### src/rtl/prescaled_counter_pkg.sv
// Shared constants, step-source encoding and counter-width helpers for prescaled_counter.
package prescaled_counter_pkg;

  localparam int CLK50M_HZ    = 50_000_000;
  localparam int DEF_PRESCALE = CLK50M_HZ / 2;

  typedef enum logic {
    SRC_TICK = 1'b0,
    SRC_STEP = 1'b1
  } step_src_e;

  function automatic int presc_cnt_w(input int prescale);
    return ($clog2(prescale) < 1) ? 1 : $clog2(prescale);
  endfunction

  function automatic int db_cnt_w(input int cycles);
    return ($clog2(cycles + 1) < 1) ? 1 : $clog2(cycles + 1);
  endfunction

endpackage

### src/rtl/tick_prescaler.sv
// Free-running divider producing a one-cycle TICK every PRESCALE cycles of CLK50M.
module tick_prescaler
  import prescaled_counter_pkg::*;
#(
  parameter int PRESCALE = DEF_PRESCALE
) (
  input  logic CLK50M,
  input  logic reset,
  output logic TICK
);

  localparam int            CW   = presc_cnt_w(PRESCALE);
  localparam logic [CW-1:0] LAST = CW'(PRESCALE - 1);

  logic [CW-1:0] cnt_q;
  logic [CW-1:0] cnt_d;

  // Next divider count, wrapping at PRESCALE-1
  always_comb begin
    cnt_d = cnt_q;
    if (cnt_q == LAST) begin
      cnt_d = '0;
    end else begin
      cnt_d = cnt_q + CW'(1);
    end
  end

  // Divider register
  always_ff @(posedge CLK50M) begin
    if (reset) begin
      cnt_q <= '0;
    end else begin
      cnt_q <= cnt_d;
    end
  end

  assign TICK = (cnt_q == LAST);

endmodule

### src/rtl/prescaled_counter.sv
// Modulo up/down counter with load/clear, ENP/ENT cascade enables and a prescaler or STEP source.
// Build option: define PRESCALED_COUNTER_DEBOUNCE_EN to insert the STEP debounce filter.
module prescaled_counter
  import prescaled_counter_pkg::*;
#(
  parameter int WIDTH           = 4,
  parameter int MODULUS         = 10,
  parameter int PRESCALE        = DEF_PRESCALE,
  parameter int DEBOUNCE_CYCLES = 500_000
) (
  input  logic             CLK50M,
  input  logic             reset,
  input  logic             STEP,
  input  logic             SRC_SEL,
  input  logic             UP,
  input  logic             LDb,
  input  logic             CLRb,
  input  logic             ENP,
  input  logic             ENT,
  input  logic [WIDTH-1:0] D,
  output logic [WIDTH-1:0] Q,
  output logic             RCO,
  output logic             isHalf,
  output logic             TICK
);

  localparam logic [WIDTH-1:0] MAX_Q  = WIDTH'(MODULUS - 1);
  localparam logic [WIDTH-1:0] HALF_Q = WIDTH'(MODULUS / 2);

  logic             tick_s;
  logic             sync1_q;
  logic             sync2_q;
  logic             filt_s;
  logic             prev_q;
  logic             edge_s;
  logic             step_s;
  logic [WIDTH-1:0] q_q;
  logic [WIDTH-1:0] q_d;

  tick_prescaler #(
    .PRESCALE(PRESCALE)
  ) u_prescaler (
    .CLK50M(CLK50M),
    .reset (reset),
    .TICK  (tick_s)
  );

  // Two-flop synchroniser for the asynchronous push-button
  always_ff @(posedge CLK50M) begin
    if (reset) begin
      sync1_q <= 1'b0;
      sync2_q <= 1'b0;
    end else begin
      sync1_q <= STEP;
      sync2_q <= sync1_q;
    end
  end

`ifdef PRESCALED_COUNTER_DEBOUNCE_EN
  localparam int            DW      = db_cnt_w(DEBOUNCE_CYCLES);
  localparam logic [DW-1:0] DB_LAST = DW'(DEBOUNCE_CYCLES - 1);

  logic [DW-1:0] db_cnt_q;
  logic [DW-1:0] db_cnt_d;
  logic          filt_q;
  logic          filt_d;

  // Filtered level only follows a new level held for DEBOUNCE_CYCLES cycles
  always_comb begin
    db_cnt_d = '0;
    filt_d   = filt_q;
    if (sync2_q != filt_q) begin
      if (db_cnt_q == DB_LAST) begin
        filt_d   = sync2_q;
        db_cnt_d = '0;
      end else begin
        db_cnt_d = db_cnt_q + DW'(1);
      end
    end else begin
      db_cnt_d = '0;
    end
  end

  // Debounce state
  always_ff @(posedge CLK50M) begin
    if (reset) begin
      db_cnt_q <= '0;
      filt_q   <= 1'b0;
    end else begin
      db_cnt_q <= db_cnt_d;
      filt_q   <= filt_d;
    end
  end

  assign filt_s = filt_q;
`else
  // DEBOUNCE_CYCLES has no role without the filter
  logic unused_db_s;
  assign unused_db_s = (DEBOUNCE_CYCLES > 0);
  assign filt_s      = sync2_q;
`endif

  // Edge-detector history
  always_ff @(posedge CLK50M) begin
    if (reset) begin
      prev_q <= 1'b0;
    end else begin
      prev_q <= filt_s;
    end
  end

  // Edges seen while the tick source is selected are simply dropped
  assign edge_s = filt_s & ~prev_q;
  assign step_s = (step_src_e'(SRC_SEL) == SRC_STEP) ? edge_s : tick_s;

  // Counter next state: clear, then clamped load, then enabled step
  always_comb begin
    q_d = q_q;
    if (!CLRb) begin
      q_d = '0;
    end else if (!LDb) begin
      q_d = (D > MAX_Q) ? MAX_Q : D;
    end else if (ENP && ENT && step_s) begin
      if (UP) begin
        q_d = (q_q == MAX_Q) ? '0 : q_q + WIDTH'(1);
      end else begin
        q_d = (q_q == '0) ? MAX_Q : q_q - WIDTH'(1);
      end
    end else begin
      q_d = q_q;
    end
  end

  // Count register
  always_ff @(posedge CLK50M) begin
    if (reset) begin
      q_q <= '0;
    end else begin
      q_q <= q_d;
    end
  end

  assign Q      = q_q;
  assign RCO    = ENT & (UP ? (q_q == MAX_Q) : (q_q == '0));
  assign isHalf = (q_q >= HALF_Q);
  assign TICK   = tick_s;

endmodule

### config.mk
export PLATFORM = ihp-sg13g2
export DESIGN_NAME = prescaled_counter
export DESIGN_NICKNAME = d
export VERILOG_FILES = /design/src/rtl/prescaled_counter_pkg.sv /design/src/rtl/tick_prescaler.sv /design/src/rtl/prescaled_counter.sv
export SDC_FILE = /design/constraint.sdc
export NUM_CORES = 1
export LEC_CHECK = 0
export BUFFER_PORTS_ARGS = -buffer_cell sg13g2_buf_1
export CORE_ASPECT_RATIO = 2
export CORE_UTILIZATION = 40
export DETAILED_ROUTE_END_ITERATION = 7
export GPL_TIMING_DRIVEN = 0
export SLEW_MARGIN = 15
export SYNTH_ARGS = -nofsm -noshare
export SYNTH_HDL_FRONTEND = slang
export SYNTH_HIERARCHICAL = 1
export SYNTH_SLANG_ARGS = --single-unit
### constraint.sdc
create_clock -name CLK50M -period 2.4 [get_ports CLK50M]
set_input_delay 0.24 -clock CLK50M [delete_from_list [all_inputs] [get_ports CLK50M]]
set_output_delay 0.24 -clock CLK50M [all_outputs]
set_load 0.02 [all_outputs]
==> metrics, run 1 <==
CTS Buf Count 9; Clk network pwr share about a quarter; PwrDens 261.4 mW/mm2; Longest Clk Path Bufs 2; register area share after synthesis 45.40%; crit path max fanout 8; largest net degree at the start of global routing 9; Resized cells post-CTS 0; Flop pwr share 70.1%; crit path DAT 2.14 ns; pins over their fanout limit 0; Cells after Synth 213; outcome finished clean; worst skew pair latency 0.22 ns; r2r endpoint Q[0]; multi-input logic area between 0.0015 and 0.002 mm2; internal reg-to-reg setup slack 0.37 ns; full die area approximately 0.017 mm2; clock skew 0.005278 ns; final wirelength slightly above 6000 um; post-synthesis sequential element count 32; io pins 20; layout overhead on the synthesized area 16.19%; CP Launch Type register; post-DR vias/cell 5.918; Worst path slowest cell nor4_2; routed vias 1,663; CORE AREA 0.008390 mm2; Cell Int Power ~890 uW; number of global-route vias before repair about 1,500; Final setup viols 0; Reg2Reg Depth 12; Post-CTS Setup Bufs 0; Hold Path Class in2reg; Synth warnings 4; Die Span Y 166.4 um; TNS Setup 0 ns; clk sink count 32; CP bufs+invs 4; Max Cap Viol 0; global placement routability congestion 0.4480; I/O Buffers 18; depth of the CTS H-tree 3; Slew Viols, Final 0; GRT Residual Overflow 0; Required @ worst endpoint 2.51 ns; slowest cell delay on critical path 0.29 ns; period utilisation layout 84.67%; Final min period about 2.0 ns; Root Buffer buf_4; Diodes inserted 0; Peak VDD IR 1.745 mV; unrepaired setup endpoints after global routing false; fin worst setup slack 0.3678 ns; fill count around 530; Crit path top cell by count buf_1; Critical path origin u_prescaler/cnt_q[0]; Starting DRT DRC Count 95; critical path depth 12; Reg area ~0.0016 mm2; commonest non-fill, non-tap cells in the layout buf_1, dfrbpq_1, tiehi; Synth Cell Area 0.003453 mm2; WHS roughly 0.16 ns; Slew headroom 84.91%; first-pass GRT wire length 9936 um; actual slew at the worst max-slew pin 0.3785 ns; CTS tree built; chip width 100.7 um; DR WL/cell 22.05 um; # nets final 296; gr usage total 5.590%; Leakage 282.9 nW; clock-pin slew on the worst setup and hold paths approximately 0.04 ns; initial core utilization 41.15%; Finished Cell Area 0.004012 mm2; crit path to Q[0]; Sw Pwr 159.0 uW; Final ANT Viol Nets 0; Tapcells 0; most common cell after layout, fill and taps aside buf_1; CTS Hold Buffers Added 0; placed cell area 0.003881 mm2; share of cells above drive strength 1 6.762%; critical path type reg2reg; Net Sw Frac between 10% and 20%; fmax 492.1 MHz; initial antenna violation count 0; Critical Path End Type register; dpl ws ~0.35 ns; combinational cell fraction of total power 5.1%; DRC Markers 0; DR pass1 iterations 4; post-detail-place hpwl around 5000 um; critical path cell sequence nand4_1 -> buf_1 -> nor4_2 -> and4_1 -> buf_2 -> buf_8 -> buf_1 -> nand2b_1 -> a21oi_2 -> xnor2_1 -> a22oi_1 -> and2_1; FF-to-FF Start u_prescaler/cnt_q[0]; Synth cell types 31; synthesized area per cell between 15 and 20 um2; Crit path max-delay family simple AND/OR/NAND/NOR gates; final hold vios 0; num rows 34
sequential cells by signal, summed over array words and instances (netlist names):
register and count:
sync1_q 1, u_prescaler/cnt_q 25, prev_q 1, Q 4, filt_s 1
routing by layer:
layer | vias up | global-route usage [%] | wire length [um]
Metal5 | - | 0 | 3
Metal3 | 47 | 5.781 | 1941
Metal4 | 2 | 0.4123 | 257
Metal2 | 715 | 17.18 | 3994
Metal1 | 899 | - | -
power groups by stage:
stage                     registers [mW]  logic, mW  clock network (mW)
after global placement             0.743     0.0503                   0
after floorplan                    0.743     0.0354                   0
after detailed placement           0.743     0.0527                   0
after CTS                          0.735     0.0529               0.269
after global routing               0.735     0.0591               0.291
final                              0.735     0.0532               0.261
how the worst min path moves through the flow:
stage / start / endpoint / cells past startpoint
6_report: STEP / sync1_q / 2
5_1_grt: STEP / sync1_q / 2
4_1_cts: STEP / sync1_q / 2
3_5_place_dp: sync1_q / filt_s / 1
3_3_place_gp: sync1_q / filt_s / 1
2_1_floorplan: sync1_q / filt_s / 1
worst register-to-register path: stages (launching register included):
cell      delay (ns)
dfrbpq_1        0.23
nand4_1         0.10
buf_1           0.15
nor4_2          0.29
and4_1          0.21
buf_2           0.11
buf_8           0.09
buf_1           0.17
nand2b_1        0.10
a21oi_2         0.16
xnor2_1         0.13
a22oi_1         0.08
and2_1          0.09
metrics by stage:
stage	total power, mW	util (%)	instances
after floorplan	0.7784	-	243
after global placement	0.7929	45.31	261
after detailed placement	0.7955	46.26	272
after CTS	1.056	47.82	281
after global routing	1.085	47.82	281
final	1.049	47.82	281
cell type report:
type	instances	share of cell area, %
sequential	32	39.08
inverter	11	1.493
clock buffer	9	3.256
multi-input combinational	152	40.52
tie	32	5.789
timing repair buffer	29	5.246
buffer	16	4.613
cells by family (layout without fill, tap and decap cells):
kind of cell | count (synthesis) | count (layout) | synth area share (%)
AO/OA/AOI/OAI | 37 | 37 | 11.98
flip-flops | 32 | 32 | 45.40
other | 2 | 32 | 0.4204
buffers and inverters | 27 | 65 | 7.094
XOR/XNOR | 17 | 17 | 7.147
multiplexers | 1 | 1 | 0.5255
AND/OR/NAND/NOR | 97 | 97 | 27.43
cells in the mapped netlist (all sizes together):
cell    count  area, um2
and3        3      38.10
or3         5      63.50
nand3       8      72.58
buf        16      185.1
a21oi       6      59.88
a22oi       4      43.39
dfrbpq     32       1568
and2        2      18.14
nor4        8      97.98
nand2      13      94.35
and4        1      14.52
tiehi       2      14.52
nand4       7      76.20
xnor2      14      203.2
inv        11      59.88
nor2        9      65.32
nor3       22      199.6
a221oi     10      145.2
or4         3      43.55
mux2        1      18.14
nor2b       5      45.36
a21o        3      38.10
nand3b      5      63.50
xor2        3      43.55
o21ai      14      127.0
nand2b      6      54.43
(Power assumes the default switching activity.)
==> run 2, diff against run 1 <==
- clock period: 2.4 -> 2 ns (I/O delays scaled with it)
==> run 2 against run 1 <==
Sequential share of layout area decreased by 0.088 points. Utilization increased by 0.11 points. Largest cell class unchanged. Highest routed layer is now Metal4. Total power increased by 20%. Maximum frequency increased by 11%.
==> metrics, run 2 (same netlist as run 1, synthesis figures left out) <==
outcome finished clean; DR WL/cell 22.15 um (+0.45%); Metal2 GRT Util 17.29% (+0.11 points); unrepaired setup endpoints after global routing false; share of cells above drive strength 1 7.092% (+0.33 points); Max Cap Viol 0 (unchanged); initial antenna violation count 0 (unchanged); fill count 529 (+0.57%); Leakage 282.0 nW (-0.35%); depth of the CTS H-tree 3 (unchanged); num rows 34 (unchanged); gr usage total 5.622% (+0.031 points); most common cell after layout, fill and taps aside buf_1; FF-to-FF Start u_prescaler/cnt_q[0]; PwrDens 312.6 mW/mm2 (+20%); Final min period 1.826 ns (-0.2062 ns); r2r endpoint Q[0]; chip width 100.7 um (unchanged); post-DR vias/cell 5.872 (-0.77%); GRT Residual Overflow 0 (unchanged); final hold vios 0 (unchanged); total power 1.257 mW (+20%); routed vias 1,656 (-0.42%); number of global-route vias before repair 1,548 (+0.32%); period utilisation layout 91.30% (+6.6 points); clk sink count 32 (unchanged); global placement routability congestion 0.4480 (unchanged); Tapcells 0 (unchanged); Peak VDD IR 2.071 mV (+19%); DR pass1 iterations 4 (unchanged); # nets final 297 (+0.34%); Critical Path End Type register; initial core utilization 41.15% (unchanged); critical path type reg2reg; crit path max fanout 8 (unchanged); internal reg-to-reg setup slack 0.17 ns (-0.19 ns); worst skew pair latency 0.22 ns (about the same); multi-input logic area 0.001626 mm2 (unchanged); actual slew at the worst max-slew pin 0.3756 ns (-0.002924 ns); DRC Markers 0 (unchanged); grt Metal3 use 5.803% (+0.023 points); I/O Buffers 18 (unchanged); Reg area 0.001568 mm2 (unchanged); CORE AREA 0.008390 mm2 (unchanged); clock skew 0.004895 ns (-0.0003832 ns); Hold Path Class in2reg; clock-pin slew on the worst setup and hold paths 0.04 ns (about the same); crit path DAT 1.93 ns (-0.21 ns); fmax 547.6 MHz (+11%); Reg2Reg Depth 12 (unchanged); worst hold path depth 2 (unchanged); placed cell area 0.003881 mm2 (unchanged); Final setup viols 0 (unchanged); Slew headroom 85.02% (+0.12 points); grt peak-use layer Metal2; CTS Hold Buffers Added 0 (unchanged); io pins 20 (unchanged); CP Launch Type register; Required @ worst endpoint 2.11 ns (-0.40 ns); CTS Buf Count 9 (unchanged); Slew Viols, Final 0 (unchanged); commonest non-fill, non-tap cells in the layout buf_1, dfrbpq_1, tiehi; final wirelength 6247 um (+0.81%); Root Buffer buf_4; layout overhead on the synthesized area 16.45%; pins over their fanout limit 0 (unchanged); Most flops, register u_prescaler/cnt_q; Final ANT Viol Nets 0 (unchanged); Longest Clk Path Bufs 2 (unchanged); largest net degree at the start of global routing 9 (unchanged); full die area 0.01675 mm2 (unchanged); hold path start STEP; Diodes inserted 0 (unchanged); post-detail-place hpwl 4988 um (unchanged); CTS tree built; hold endpoint sync1_q; first-pass GRT wire length 9979 um (+0.43%); Finished Cell Area 0.004021 mm2 (+0.23%); max reg flops 25 (unchanged); Die Span Y 166.4 um (unchanged); Starting DRT DRC Count 117 (+23%); grt Metal4 use 0.4123% (unchanged)
[run 2: cell count changes in the layout (fill, tap and decap cells not counted)]
cell   before  now
buf_2       3    4
[run 2: layout make-up]
class	instances	share of cell area [%]
plain buffers	16	4.603
clock buffers	9	3.249
multi-input cells	152	40.43
tie cells	32	5.776
repair buffers	30	5.460
flip-flops and latches	32	38.99
inverters	11	1.489
[run 2: worst max-delay path by stage]
stage	slack [ns]	from	endpoint	cells after the start
2_1_floorplan	0.44	u_prescaler/cnt_q[1]	Q[0]	11
3_5_place_dp	-0.05	u_prescaler/cnt_q[0]	Q[0]	12
4_1_cts	0.10	u_prescaler/cnt_q[19]	Q[0]	11
6_report	0.17	u_prescaler/cnt_q[0]	Q[0]	12
3_3_place_gp	0.18	u_prescaler/cnt_q[0]	Q[0]	11
5_1_grt	0.03	u_prescaler/cnt_q[0]	Q[0]	12
[run 2: power by group]
part | total [mW] | switching, mW | internal (mW)
logic | 0.0640 | 0.0371 | 0.0269
clock network | 0.311 | 0.146 | 0.164
registers | 0.882 | 0.00562 | 0.876
total | 1.26 | 0.189 | 1.07
[run 2: per-stage QoR]
| step | instances | setup slack, ns | hold WS, ns | utilization (%) | setup TNS (ns) |
|---|---|---|---|---|---|
| global route | 282 | 0.02957 | 0.09669 | 47.92 | 0 |
| CTS | 282 | 0.1023 | 0.1125 | 47.90 | 0 |
| finish | 282 | 0.1740 | 0.1250 | 47.92 | 0 |
| global placement | 261 | 0.1824 | 0.2514 | 45.31 | 0 |
| floorplan | 243 | 0.4358 | 0.2432 | - | 0 |
| detailed placement | 272 | -0.05083 | 0.2565 | 46.26 | -0.09376 |
[run 2: per-layer routing]
| metal | share of wire, % | routed length (um) |
|---|---|---|
| Metal2 | 64 | 4001 |
| Metal3 | 31 | 1948 |
| Metal4 | 4.8 | 297 |
| Metal5 | 0 | 0 |
[run 2: worst max-delay path, cell delays in order, from the launching register on]
cell,delay [ns]
dfrbpq_1,0.23
nand4_1,0.10
buf_1,0.16
nor4_2,0.17
and4_1,0.19
buf_2,0.11
buf_8,0.09
buf_2,0.12
nand2b_1,0.09
a21oi_2,0.15
xnor2_1,0.13
a22oi_1,0.08
and2_1,0.09
[run 2: repair_timing]
item / 4_1_cts / 5_1_grt
endpoints found under the setup margin: 3 / 3
resized for setup: 0 / 1
pin swaps: 1 / 0
gates cloned: 0 / 0
setup buffers: 1 / 0
==> run 3, diff against run 2 <==
- REMOVE_ABC_BUFFERS: default -> 1
==> run 3 against run 2 <==
Register-to-register slack is essentially flat. Total power shrank 0.68%. Hold slack lost 0.0017 ns. Sequential power is essentially flat. Routed wire length shrank 7.3%.
==> metrics, run 3 (same netlist as run 1, synthesis figures left out) <==
Peak VDD IR 1.906 mV (-8.0%); PwrDens 314.3 mW/mm2 (+0.55%); io pins 20 (unchanged); Leakage 280.6 nW (-0.48%); GRT Residual Overflow 0 (unchanged); crit path DAT 1.94 ns (about the same); largest net degree at the start of global routing 9 (unchanged); commonest non-fill, non-tap cells in the layout buf_1, tiehi, dfrbpq_1; Max Cap Viol 0 (unchanged); Critical Path End Type register; most common cell after layout, fill and taps aside buf_1; critical path cell sequence nand4_1 -> buf_4 -> buf_4 -> nor4_2 -> buf_2 -> buf_4 -> and4_2 -> buf_4 -> nand2b_1 -> a21oi_2 -> xnor2_1 -> a22oi_1 -> and2_1; critical path type reg2reg; Hold Path Class in2reg; slowest cell delay on critical path 0.21 ns (-0.02 ns); Slew Viols, Final 0 (unchanged); I/O Buffers 19 (+1); Worst path slowest cell dfrbpq_1; num rows 34 (unchanged); initial antenna violation count 0 (unchanged); # nets final 295 (-0.67%); CTS Hold Buffers Added 0 (unchanged); chip width 100.7 um (unchanged); gr usage total 5.340% (-0.28 points); Tapcells 0 (unchanged); Required @ worst endpoint 2.11 ns (about the same); global placement routability congestion 0.4472 (-0.18%); final hold vios 0 (unchanged); CORE AREA 0.008390 mm2 (unchanged); Slew headroom 84.31% (-0.71 points); Net Sw Frac 14.75% (-0.30 points); Starting DRT DRC Count 139 (+19%); DR pass1 iterations 4 (unchanged); TNS Setup 0 ns (unchanged); post-detail-place hpwl 4349 um (-13%); depth of the CTS H-tree 3 (unchanged); placed cell area 0.003747 mm2 (-3.5%); CP bufs+invs 5 (+1); period utilisation layout 91.42% (+0.12 points); DR WL/cell 20.67 um (-6.7%); CP Launch Type register; clock-pin slew on the worst setup and hold paths 0.04 ns (about the same); worst skew pair latency 0.22 ns (about the same); Most flops, register u_prescaler/cnt_q; Diodes inserted 0 (unchanged); Finished Cell Area 0.003972 mm2 (-1.2%); Root Buffer buf_4; number of global-route vias before repair 1,586 (+2.5%); CTS tree built; Final setup viols 0 (unchanged); Final ANT Viol Nets 0 (unchanged); clock skew 0.004696 ns (-0.0001991 ns); Longest Clk Path Bufs 2 (unchanged); Cell Int Power 1.064 mW (-0.33%); fin worst setup slack 0.1717 ns (-0.002326 ns); actual slew at the worst max-slew pin 0.3933 ns (+0.01776 ns); Die Span Y 166.4 um (unchanged); max reg flops 25 (unchanged); pins over their fanout limit 0 (unchanged); outcome finished clean; Crit path top cell by count buf_4; dpl ws -0.4880 ns (-0.4372 ns); worst hold path depth 2 (unchanged); Reg2Reg Depth 13 (+1); Flop pwr share 70.7% (+0.5 points); critical path depth 13 (+1); fmax 546.9 MHz (-0.13%); Clk network pwr share 24.6% (about the same); unrepaired setup endpoints after global routing false; crit path max fanout 8 (unchanged); layout overhead on the synthesized area 15.03%; initial core utilization 41.15% (unchanged); CTS Buf Count 9 (unchanged); share of cells above drive strength 1 6.786% (-0.31 points); routed vias 1,665 (+0.54%); Sw Pwr 184.2 uW (-2.6%); fill count 537 (+1.5%); Crit path max-delay family simple AND/OR/NAND/NOR gates; post-DR vias/cell 5.946 (+1.3%); clk sink count 32 (unchanged); combinational cell fraction of total power 4.7% (-0.4 points); first-pass GRT wire length 9583 um (-4.0%); DRC Markers 0 (unchanged); full die area 0.01675 mm2 (unchanged); final wirelength 5788 um (-7.3%); Final min period 1.828 ns (+0.002326 ns)
-- run 3: cell count changes in the layout (fill, tap and decap cells not counted) --
cell	before	now
and4_1	1	0
and4_2	0	1
buf_1	37	38
buf_2	4	2
buf_4	11	13
buf_8	3	0
dfrbpq_1	32	31
dfrbpq_2	0	1
-- run 3: power groups by stage --
| stage | combinational (mW) | sequential (mW) | clock, mW |
|---|---|---|---|
| 2_1_floorplan | 0.0308 | 0.894 | 0 |
| 3_5_place_dp | 0.0583 | 0.891 | 0 |
| 4_1_cts | 0.0588 | 0.881 | 0.316 |
| 6_report | 0.0592 | 0.882 | 0.307 |
| 3_3_place_gp | 0.0505 | 0.894 | 0 |
| 5_1_grt | 0.0670 | 0.882 | 0.348 |
-- run 3: final cells by class --
class / count / area, um2 / area share [%]
Clock buffer: 9 / 130.6 / 3.289
Multi-Input combinational cell: 152 / 1628 / 40.98
Sequential cell: 32 / 1569 / 39.52
Inverter: 11 / 59.88 / 1.508
Timing Repair Buffer: 44 / 352.0 / 8.863
Tie cell: 32 / 232.2 / 5.847
-- run 3: per-layer routing --
metal / wire, um / share of wire [%] / vias up / track usage (%)
Metal5: 0 / 0 / - / 0
Metal4: 167 / 2.9 / 0 / 0.1374
Metal3: 1853 / 32 / 33 / 6.076
Metal2: 3767 / 65 / 736 / 16.00
Metal1: - / - / 896 / -
-- run 3: final timing paths --
check                       start      end  slack, ns
min                          STEP  sync1_q       0.12
max reg2reg  u_prescaler/cnt_q[1]     Q[0]       0.17
max          u_prescaler/cnt_q[1]     Q[0]       0.17
min reg2reg               sync1_q   filt_s       0.26
-- run 3: repair_timing --
action / 4_1_cts / 5_1_grt
resized for setup: 6 / 5
setup buffers: 4 / 5
setup endpoints to repair: 11 / 5
gates cloned: 0 / 0
hold endpoints to repair: 0 / 0
pin swaps: 1 / 2
-- run 3: metrics by stage --
step	total power [mW]	std cells	hold WS (ns)	utilization, %
floorplan	0.9243	227	0.2432	-
global placement	0.9442	246	0.2484	43.19
detailed placement	0.9492	263	0.2508	44.66
CTS	1.257	275	0.1133	46.63
global route	1.297	280	0.09420	47.34
finish	1.248	280	0.1234	47.34
